[src/rtl/uart_rx_ctrl.sv]
// uart_rx_ctrl: receive-side controller for a UART receiver.
// Buffers received bytes (with their parity-error flag) in a show-ahead FIFO,
// flags dropped bytes with a sticky overflow bit, raises a one-cycle idle
// interrupt when queued data sits unread, and supplies the baud divider.
// Optional autobaud measurement is compiled in when UART_RX_AUTOBAUD_EN is
// defined; without it the divider is simply cfg_clk_div and rx is unused.
module uart_rx_ctrl #(
    parameter int CLK_DIV_WIDTH = 8,
    parameter int FIFO_AW       = 3,
    parameter int TMO_WIDTH     = 16
) (
    input  logic                     clk,
    input  logic                     resetb,
    input  logic                     enable,
    input  logic [CLK_DIV_WIDTH-1:0] cfg_clk_div,
    output logic [CLK_DIV_WIDTH-1:0] clk_div_out,
    input  logic                     rx,
    input  logic                     rx_re,
    input  logic                     rx_error,
    input  logic                     rx_busy,
    input  logic [7:0]               rx_data,
    input  logic                     rd_en,
    output logic [7:0]               rd_data,
    output logic                     rd_err,
    output logic                     empty,
    output logic                     full,
    output logic [FIFO_AW:0]         count,
    output logic                     overflow,
    input  logic                     overflow_clr,
    input  logic [TMO_WIDTH-1:0]     tmo_cycles,
    output logic                     idle_irq
`ifdef UART_RX_AUTOBAUD_EN
    ,
    input  logic                     ab_start,
    output logic                     ab_done,
    output logic                     ab_valid
`endif
);

    localparam int DEPTH = 2 ** FIFO_AW;
    localparam logic [FIFO_AW:0] FULL_CNT = (FIFO_AW + 1)'(DEPTH);

    // FIFO storage: {parity error, data byte}
    logic [8:0]           r_mem [DEPTH];
    logic [FIFO_AW-1:0]   r_wr_ptr;
    logic [FIFO_AW-1:0]   r_rd_ptr;
    logic [FIFO_AW:0]     r_count;
    logic                 r_overflow;
    logic [TMO_WIDTH-1:0] r_idle_cnt;
    logic                 r_idle_irq;

    logic                 w_ab_idle;
    logic                 w_wr_req;
    logic                 w_rd;
    logic                 w_wr;
    logic                 w_ovf_evt;
    logic [FIFO_AW:0]     w_count_next;
    logic [8:0]           w_head;
    logic                 w_idle_inc;
    logic [TMO_WIDTH-1:0] w_idle_cnt_inc;

    assign empty    = (r_count == '0);
    assign full     = (r_count == FULL_CNT);
    assign count    = r_count;
    assign overflow = r_overflow;
    assign idle_irq = r_idle_irq;

    // A pop only happens when there is something to pop; a write into a full
    // FIFO is allowed only when the same cycle frees a slot.
    assign w_wr_req  = rx_re && enable && w_ab_idle;
    assign w_rd      = rd_en && !empty;
    assign w_wr      = w_wr_req && (!full || w_rd);
    assign w_ovf_evt = w_wr_req && full && !w_rd;

    // Show-ahead head entry; forced to zero while nothing is queued
    assign w_head  = empty ? 9'd0 : r_mem[r_rd_ptr];
    assign rd_err  = w_head[8];
    assign rd_data = w_head[7:0];

    // Occupancy update from the accepted write/read pair
    always_comb begin
        w_count_next = r_count;
        case ({w_wr, w_rd})
            2'b10:   w_count_next = r_count + (FIFO_AW + 1)'(1);
            2'b01:   w_count_next = r_count - (FIFO_AW + 1)'(1);
            default: w_count_next = r_count;
        endcase
    end

    // FIFO array write port (no reset so it can map onto RAM)
    always_ff @(posedge clk) begin
        if (w_wr) begin
            r_mem[r_wr_ptr] <= {rx_error, rx_data};
        end
    end

    // Pointers and occupancy; pointers wrap naturally at 2**FIFO_AW
    always_ff @(posedge clk or negedge resetb) begin
        if (!resetb) begin
            r_wr_ptr <= '0;
            r_rd_ptr <= '0;
            r_count  <= '0;
        end else begin
            if (w_wr) r_wr_ptr <= r_wr_ptr + FIFO_AW'(1);
            if (w_rd) r_rd_ptr <= r_rd_ptr + FIFO_AW'(1);
            r_count <= w_count_next;
        end
    end

    // Sticky overflow; a fresh drop outranks a clear in the same cycle
    always_ff @(posedge clk or negedge resetb) begin
        if (!resetb) begin
            r_overflow <= 1'b0;
        end else if (w_ovf_evt) begin
            r_overflow <= 1'b1;
        end else if (overflow_clr) begin
            r_overflow <= 1'b0;
        end
    end

    // Idle counter runs only while data waits and the line is quiet; it stops
    // at tmo_cycles so the interrupt fires once per idle period.
    assign w_idle_inc     = !rx_busy && !empty && (tmo_cycles != '0) && (r_idle_cnt < tmo_cycles);
    assign w_idle_cnt_inc = r_idle_cnt + TMO_WIDTH'(1);

    // Idle counter and one-cycle timeout pulse
    always_ff @(posedge clk or negedge resetb) begin
        if (!resetb) begin
            r_idle_cnt <= '0;
            r_idle_irq <= 1'b0;
        end else if (rx_re || rx_busy) begin
            r_idle_cnt <= '0;
            r_idle_irq <= 1'b0;
        end else if (w_idle_inc) begin
            r_idle_cnt <= w_idle_cnt_inc;
            r_idle_irq <= (w_idle_cnt_inc == tmo_cycles);
        end else begin
            r_idle_irq <= 1'b0;
        end
    end

`ifdef UART_RX_AUTOBAUD_EN

    typedef enum logic [1:0] {
        AB_IDLE     = 2'd0,
        AB_WAIT_LOW = 2'd1,
        AB_MEASURE  = 2'd2
    } ab_state_t;

    ab_state_t                r_ab_state;
    ab_state_t                w_ab_state_next;
    logic                     w_ab_accept;
    logic                     r_rx_s1;
    logic                     r_rx_s2;
    logic [CLK_DIV_WIDTH-1:0] r_ab_cnt;
    logic [CLK_DIV_WIDTH-1:0] r_ab_div;
    logic                     r_ab_valid;
    logic                     r_ab_done;

    assign w_ab_idle   = (r_ab_state == AB_IDLE);
    assign ab_done     = r_ab_done;
    assign ab_valid    = r_ab_valid;
    assign clk_div_out = r_ab_valid ? r_ab_div : cfg_clk_div;

    // Two-flop synchroniser for the raw serial line (idles high)
    always_ff @(posedge clk or negedge resetb) begin
        if (!resetb) begin
            r_rx_s1 <= 1'b1;
            r_rx_s2 <= 1'b1;
        end else begin
            r_rx_s1 <= rx;
            r_rx_s2 <= r_rx_s1;
        end
    end

    // Autobaud state register
    always_ff @(posedge clk or negedge resetb) begin
        if (!resetb) begin
            r_ab_state <= AB_IDLE;
        end else begin
            r_ab_state <= w_ab_state_next;
        end
    end

    // Autobaud next state; a low pulse shorter than 2 cycles is a glitch
    always_comb begin
        w_ab_state_next = r_ab_state;
        w_ab_accept     = 1'b0;
        case (r_ab_state)
            AB_IDLE: begin
                if (ab_start) w_ab_state_next = AB_WAIT_LOW;
            end
            AB_WAIT_LOW: begin
                if (!r_rx_s2) w_ab_state_next = AB_MEASURE;
            end
            AB_MEASURE: begin
                if (r_rx_s2) begin
                    if (r_ab_cnt >= CLK_DIV_WIDTH'(2)) begin
                        w_ab_accept     = 1'b1;
                        w_ab_state_next = AB_IDLE;
                    end else begin
                        w_ab_state_next = AB_WAIT_LOW;
                    end
                end
            end
            default: w_ab_state_next = AB_IDLE;
        endcase
    end

    // Low-time counter: the falling-edge cycle counts as 1, saturates at all ones
    always_ff @(posedge clk or negedge resetb) begin
        if (!resetb) begin
            r_ab_cnt <= '0;
        end else if (r_ab_state == AB_WAIT_LOW && !r_rx_s2) begin
            r_ab_cnt <= CLK_DIV_WIDTH'(1);
        end else if (r_ab_state == AB_MEASURE && !r_rx_s2 && r_ab_cnt != '1) begin
            r_ab_cnt <= r_ab_cnt + CLK_DIV_WIDTH'(1);
        end
    end

    // Latched divider, valid flag and done pulse
    always_ff @(posedge clk or negedge resetb) begin
        if (!resetb) begin
            r_ab_div   <= '0;
            r_ab_valid <= 1'b0;
            r_ab_done  <= 1'b0;
        end else begin
            r_ab_done <= w_ab_accept;
            if (ab_start) begin
                r_ab_valid <= 1'b0;
            end else if (w_ab_accept) begin
                r_ab_valid <= 1'b1;
                r_ab_div   <= r_ab_cnt;
            end
        end
    end

`else

    logic w_unused_rx;

    assign w_ab_idle   = 1'b1;
    assign clk_div_out = cfg_clk_div;
    assign w_unused_rx = rx;

`endif

endmodule

[config.mk]
export PLATFORM = asap7
export DESIGN_NAME = uart_rx_ctrl
export DESIGN_NICKNAME = d
export VERILOG_FILES = /design/src/rtl/uart_rx_ctrl.sv
export SDC_FILE = /design/constraint.sdc
export NUM_CORES = 1
export LEC_CHECK = 0
export BUFFER_PORTS_ARGS = -buffer_cell BUFx2_ASAP7_75t_R
export CORE_UTILIZATION = 45
export CORNER = BC
export CTS_CLUSTER_DIAMETER = 15
export CTS_CLUSTER_SIZE = 10
export DETAILED_ROUTE_END_ITERATION = 16
export GPL_TIMING_DRIVEN = 0
export PLACE_DENSITY = 0.65
export SLEW_MARGIN = 0
export SYNTH_ARGS = -nofsm -noshare
export SYNTH_HDL_FRONTEND = slang
export SYNTH_SLANG_ARGS = --single-unit
[constraint.sdc]
# times in ps, capacitances in fF
create_clock -name clk -period 770 [get_ports clk]
set_clock_uncertainty 20 [all_clocks]
set_input_delay 38.5 -clock clk [delete_from_list [all_inputs] [get_ports clk]]
set_output_delay 38.5 -clock clk [all_outputs]
set_load 5 [all_outputs]
Word level (Yosys, flattened, before mapping)
Memory sizes are Yosys's and may differ from the RTL's.
Index checks and enable logic that the tools add are counted.
{"block": "word_totals", "reg_bits": 28, "mem_count": 1, "elab_cells": 46, "ramBits": 72, "output_inout_bits": 25}
{"block": "op_classes", "muxes": 10, "reduce_logical": 19, "magnitude_cmp": 1, "addsub": 5, "n_eq_ne": 4}
{"name": "r_mem", "depth": 8, "word_bits": 9, "read_ports": 1, "rd_clocked_by_memory_dff": 0, "write_ports": 1, "line_no": "44", "text": "logic [8:0] r_mem [DEPTH];"}
{"op": "16-bit two-way mux", "n": 2}
{"op": "16-bit by 1-bit adder with 16-bit output, second input constant", "n": 1}
{"op": "16-bit == test", "n": 1}
{"op": "16-bit < comparator", "n": 1}
{"op": "16-bit nonzero test", "n": 1}
{"op": "9-bit two-way mux", "n": 1}
{"op": "1-bit logical AND", "n": 8}
{"op": "4-bit one-hot mux with 2 select lines", "n": 1}
{"op": "3-bit by 1-bit adder with 3-bit output, second input constant", "n": 2}
{"op": "1-bit two-way mux", "n": 6}
{"op": "2-bit nonzero test", "n": 3}
{"op": "4-bit by 1-bit adder with 4-bit output, second input constant", "n": 1}
{"op": "4-bit == test, second input constant", "n": 1}
{"op": "1-bit zero test", "n": 4}
{"op": "4-bit zero test", "n": 1}
{"op": "4-bit by 1-bit subtractor with 4-bit output, second input constant", "n": 1}
{"op": "2-bit by 1-bit == test with 1-bit output, second input constant", "n": 1}
{"op": "2-bit == test, second input constant", "n": 1}
{"op": "1-bit logical OR", "n": 2}

Logic depth before layout (Yosys ltp)
{"block": "logic_depth", "word_depth": 7, "ltp_mapped": 10, "mapped_depth_nobuf": 9}

Worst setup path after synthesis
No wires, ideal clock.
{"block": "synth_timing", "path_type": "register -> register", "start": "register r_idle_cnt[1]", "end": "register r_idle_irq, in the netlist idle_irq", "t_required_ps": 735.1, "synth_period_minus_slack_ps": 293.5, "path_stages_with_launch": 9, "setup_time_ps": 14.9, "arrival_ps": 258.6, "setup_slack_ps": 476.5, "path_cell_list": "DFFASRHQNx1 > BUFx6f > OR4x2 > OR4x2 > OR5x1 > XOR2x2 > AOI21x1 > OAI21x1 > AND4x2"}
{"block": "synth_via", "elab_chain_len": 4, "word_cells_on_any_way": 6}
{"item": "start: declaration", "line_no": "49", "text": "logic [TMO_WIDTH-1:0] r_idle_cnt;"}
{"item": "start signal: assignment", "line_no": "135", "text": "r_idle_cnt <= w_idle_cnt_inc;"}
{"item": "16-bit by 1-bit adder with 16-bit output / 16-bit < comparator (equally long branches)", "line_no": "124, 123"}
{"item": "16-bit == test / 1-bit logical AND (equally long branches)", "line_no": "136, 123"}
{"item": "1-bit two-way mux *", "line_no": "134", "text": "end else if (w_idle_inc) begin"}
{"item": "1-bit two-way mux *", "line_no": "131", "text": "end else if (rx_re || rx_busy) begin"}
{"item": "end signal: assignment", "line_no": "136", "text": "r_idle_irq <= (w_idle_cnt_inc == tmo_cycles);"}
{"item": "end: declaration", "line_no": "50", "text": "logic r_idle_irq;"}
Every way passes the cells marked *; elsewhere a longest branch is shown, timed or not.
A chain may end at the register's enable or synchronous reset.

Final worst setup path
{"block": "layout_timing", "start": "register r_rd_ptr[0]", "end": "output rd_data[0]"}
{"block": "layout_via", "elab_chain_len": 2}
{"item": "start: declaration", "line_no": "46", "text": "logic [FIFO_AW-1:0] r_rd_ptr;"}
{"item": "start signal: assignment", "line_no": "105", "text": "if (w_rd) r_rd_ptr <= r_rd_ptr + FIFO_AW'(1);"}
{"item": "memory 8 x 9 bit"}
{"item": "9-bit two-way mux", "line_no": "76", "text": "assign w_head = empty ? 9'd0 : r_mem[r_rd_ptr];"}
{"item": "end: declaration", "line_no": "23", "text": "output logic [7:0] rd_data,"}
Every way passes these cells.

==> flow_metrics.tcl <==
set metrics [dict create \
    fmax_mhz 3160 \
    cts_resized 0 \
    critPathTopFamily "buffers and inverters" \
    crit_fanout 10 \
    slowest_stage "DFFASRHQNx1" \
    clock_latency_ps 50 \
    drive_gt1_frac 0.372 \
    grt_max_degree 29 \
    pwr-share-comb 0.497 \
    synthXorXnorAreaFrac 0.0638 \
    clk_pin_slew_ps 20 \
    placementRows 49 \
    cts_sinks 100 \
    crit_arrival_ps 258 \
    clockBufferDepth 2 \
    final.setup.tns_ps 0 \
    slew_viol_final 0 \
    use_m4 0.0233 \
    hold_viol_final 0 \
    fill_cells 967 \
    hpwl_mm 1.29 \
    pin_count 66 \
    cp_data_required_time_ps 712 \
    min_period_over_period 0.412 \
    netSwitchingFraction 0.367 \
    drtIter0Drc 150 \
    overflow 0 \
    viasPerCell 6.97 \
    top_usage_layer "M2" \
    die_y_um 15.6 \
    p_clk_frac 0.118 \
    max_stage_delay_ps 46 \
    netlist_instances 651 \
    nets 801 \
    vias 6012 \
    ys_ff_latch 100 \
    worst_pin_slew_ps 103 \
    routabilityCongestion 0.543 \
    cts_tree "built" \
    htreeDepth 3 \
    synth_ff_type "DFFHQNx1" \
    pwr_density_cell_nw_per_um2 11000 \
    numPlacedInstances 830 \
    yosys_warnings 1 \
    min_path_type "in -> reg" \
    syn_area_um2 82.9 \
    outcome "finished, final reports clean" \
    syn2layout_area_growth_pct 13.3 \
    cp_cell_sequence "BUFx2 > BUFx2 > NAND2x1 > OA211x2 > OR3x1 > AND3x1 > BUFx2" \
    rsz0062_at_grt "no" \
    port_buffers 54 \
    slew-limit-headroom 0.677 \
    diodes 0 \
    start_util 0.464 \
    detail_route.wl_per_cell_um 2.05 \
    ant_nets 0 \
    crit_type "reg -> out" \
    fin_cells 862 \
    cp-end-kind "primary output" \
    gr-usage-m2 0.202 \
    leakagePower_nw 55.5 \
    synth_comb_area_leader "simple AND/OR/NAND/NOR gates" \
    timing.critical_path.buf_inv 3 \
    total_power_w 0.00103 \
    syn_area_per_cell_um2 0.127 \
    wirelength_mm 1.77 \
    fin_crit_ps 317 \
    drc_errors 0 \
    ir_drop_mv 2.95 \
    die_area_um2 243 \
    switchingPower_w 0.000378 \
    grt_util_m3 0.188 \
    track_usage 0.0898 \
    synth.distinct_cells 38 \
    crit_path_start_kind "flop" \
    setup-violations-final 0 \
    synthSimpleGateAreaFrac 0.250 \
    core-area_um2 179 \
    final_common_cell "BUFx2" \
    ys_seq_area_frac 0.381 \
    internal-power_w 0.000653 \
    dr.pass1.iters 3 \
    cts_inserted_buffers 9 \
    async_flop_share 0.280 \
    synth-compound-area-share 0.211 \
    root_buffer "BUFx4" \
    grt_pass1_wl_mm 2.77 \
    maxCapViolations 0 \
    power_frac_seq 0.385 \
    grt_pass1_vias 5613 \
    most-common-layout-cells "BUFx2, NAND2x1, DFFHQNx1, INVx1, NOR2x1" \
    synthAdderAreaFrac 0.0104 \
    cpMostUsedCell "BUFx2" \
    fp.dieW_um 15.6 \
]
## metal layers
metal	wire [um]	vias up	part of all wire
M7	0	-	0
M6	0	0	0
M5	54	0	0.030
M4	135	48	0.076
M3	902	303	0.51
M2	679	3307	0.38
M1	-	2354	-
## cells in the mapped netlist, types with 2 or more instances
library cell / instances / area (um^2)
AND2x2: 10 / 0.875
AND3x1: 24 / 2.10
AND4x1: 3 / 0.306
AND5x1: 2 / 0.233
AO21x1: 47 / 4.11
AO221x1: 3 / 0.437
AOI211x1: 6 / 1.05
AOI21x1: 5 / 0.583
BUFx2: 44 / 3.21
BUFx3: 5 / 0.437
DFFASRHQNx1: 28 / 10.6
DFFHQNx1: 72 / 21.0
INVx1: 68 / 2.97
MAJx2: 5 / 0.656
NAND2x1: 88 / 7.70
NOR2x1: 50 / 4.37
NOR3x1: 3 / 0.481
OA211x2: 44 / 5.13
OA21x2: 47 / 4.80
OAI21x1: 5 / 0.583
OR2x2: 3 / 0.262
OR3x1: 32 / 2.80
OR4x1: 7 / 0.714
OR4x2: 2 / 0.233
OR5x1: 4 / 0.467
XNOR2x2: 23 / 3.69
XOR2x2: 10 / 1.60
## flip-flops by register name (all words and copies together) (netlist names)
signal      flops
r_wr_ptr        3
r_idle_cnt     16
idle_irq        1
count           4
r_mem          72
overflow        1
r_rd_ptr        3
## power by group through the flow
stage / Combinational (W) / Clock, W / Sequential, W
final: 0.000512 / 0.000122 / 0.000397
after detailed placement: 0.000508 / 0 / 0.000405
after global routing: 0.000534 / 0.000129 / 0.000402
after floorplan: 0.000428 / 0 / 0.000399
after global placement: 0.000504 / 0 / 0.000404
after CTS: 0.000511 / 0.000124 / 0.000397
## metrics by stage
stage / hold WS, ps / setup WS [ps] / utilization / area (um^2)
after floorplan: 1.60 / 477 / - / 84.1
after global placement: 25.0 / 464 / 0.509 / 90.9
after detailed placement: 24.8 / 461 / 0.509 / 90.9
after CTS: 0.461 / 452 / 0.526 / 93.9
after global routing: 1.53 / 444 / 0.526 / 94.0
final: 3.22 / 453 / 0.526 / 94.0
## worst paths after layout
| kind | startpoint | end | slack, ps | depth (start not counted) |
|---|---|---|---|---|
| worst max-delay path | r_rd_ptr[0] | rd_data[0] | 453 | 7 |
| worst min-delay path | rx_data[5] | r_mem[4][5] | 3 | 3 |
| worst max register to register | r_idle_cnt[1] | idle_irq | 455 | 8 |
| worst min register to register | r_mem[7][2] | r_mem[7][2] | 25 | 2 |
| max in group asynchronous | resetb | count[3] | 689 | 4 |
| min in group asynchronous | resetb | r_idle_cnt[6] | 11 | 4 |
## cells by family after synthesis
family / count (synthesis)
buf+inv: 119
other cells: 1
compound gates: 162
fa+ha+maj: 6
flops: 100
xor+xnor: 33
simple gates: 230
## final cells by class
type                       instances  area (um^2)  share of cell area
sequential                       100         31.6               0.336
tie                               28         1.22              0.0130
buffer                            51         3.91              0.0416
timing repair buffer              70         5.10              0.0543
inverter                          68         2.97              0.0317
clock inverter                     1       0.0437            0.000465
multi-input combinational        431         44.4               0.473
tap                               98         2.86              0.0304
clock buffer                      15         1.84              0.0196
## timing repair
| item | in CTS | in global routing |
|---|---|---|
| setup buffers | 0 | 0 |
| endpoints found under the hold margin | 99 | 2 |
| hold buffers | 15 | 1 |
## worst reg2reg max path: stages, from the launching register on
cell and delay, ps:
DFFASRHQNx1 54, BUFx6f 22, OR4x2 39, OR4x2 44, OR5x1 48, XOR2x2 31, AOI21x1 8, OAI21x1 11
AND4x2 26
(Power assumes the default switching activity.)
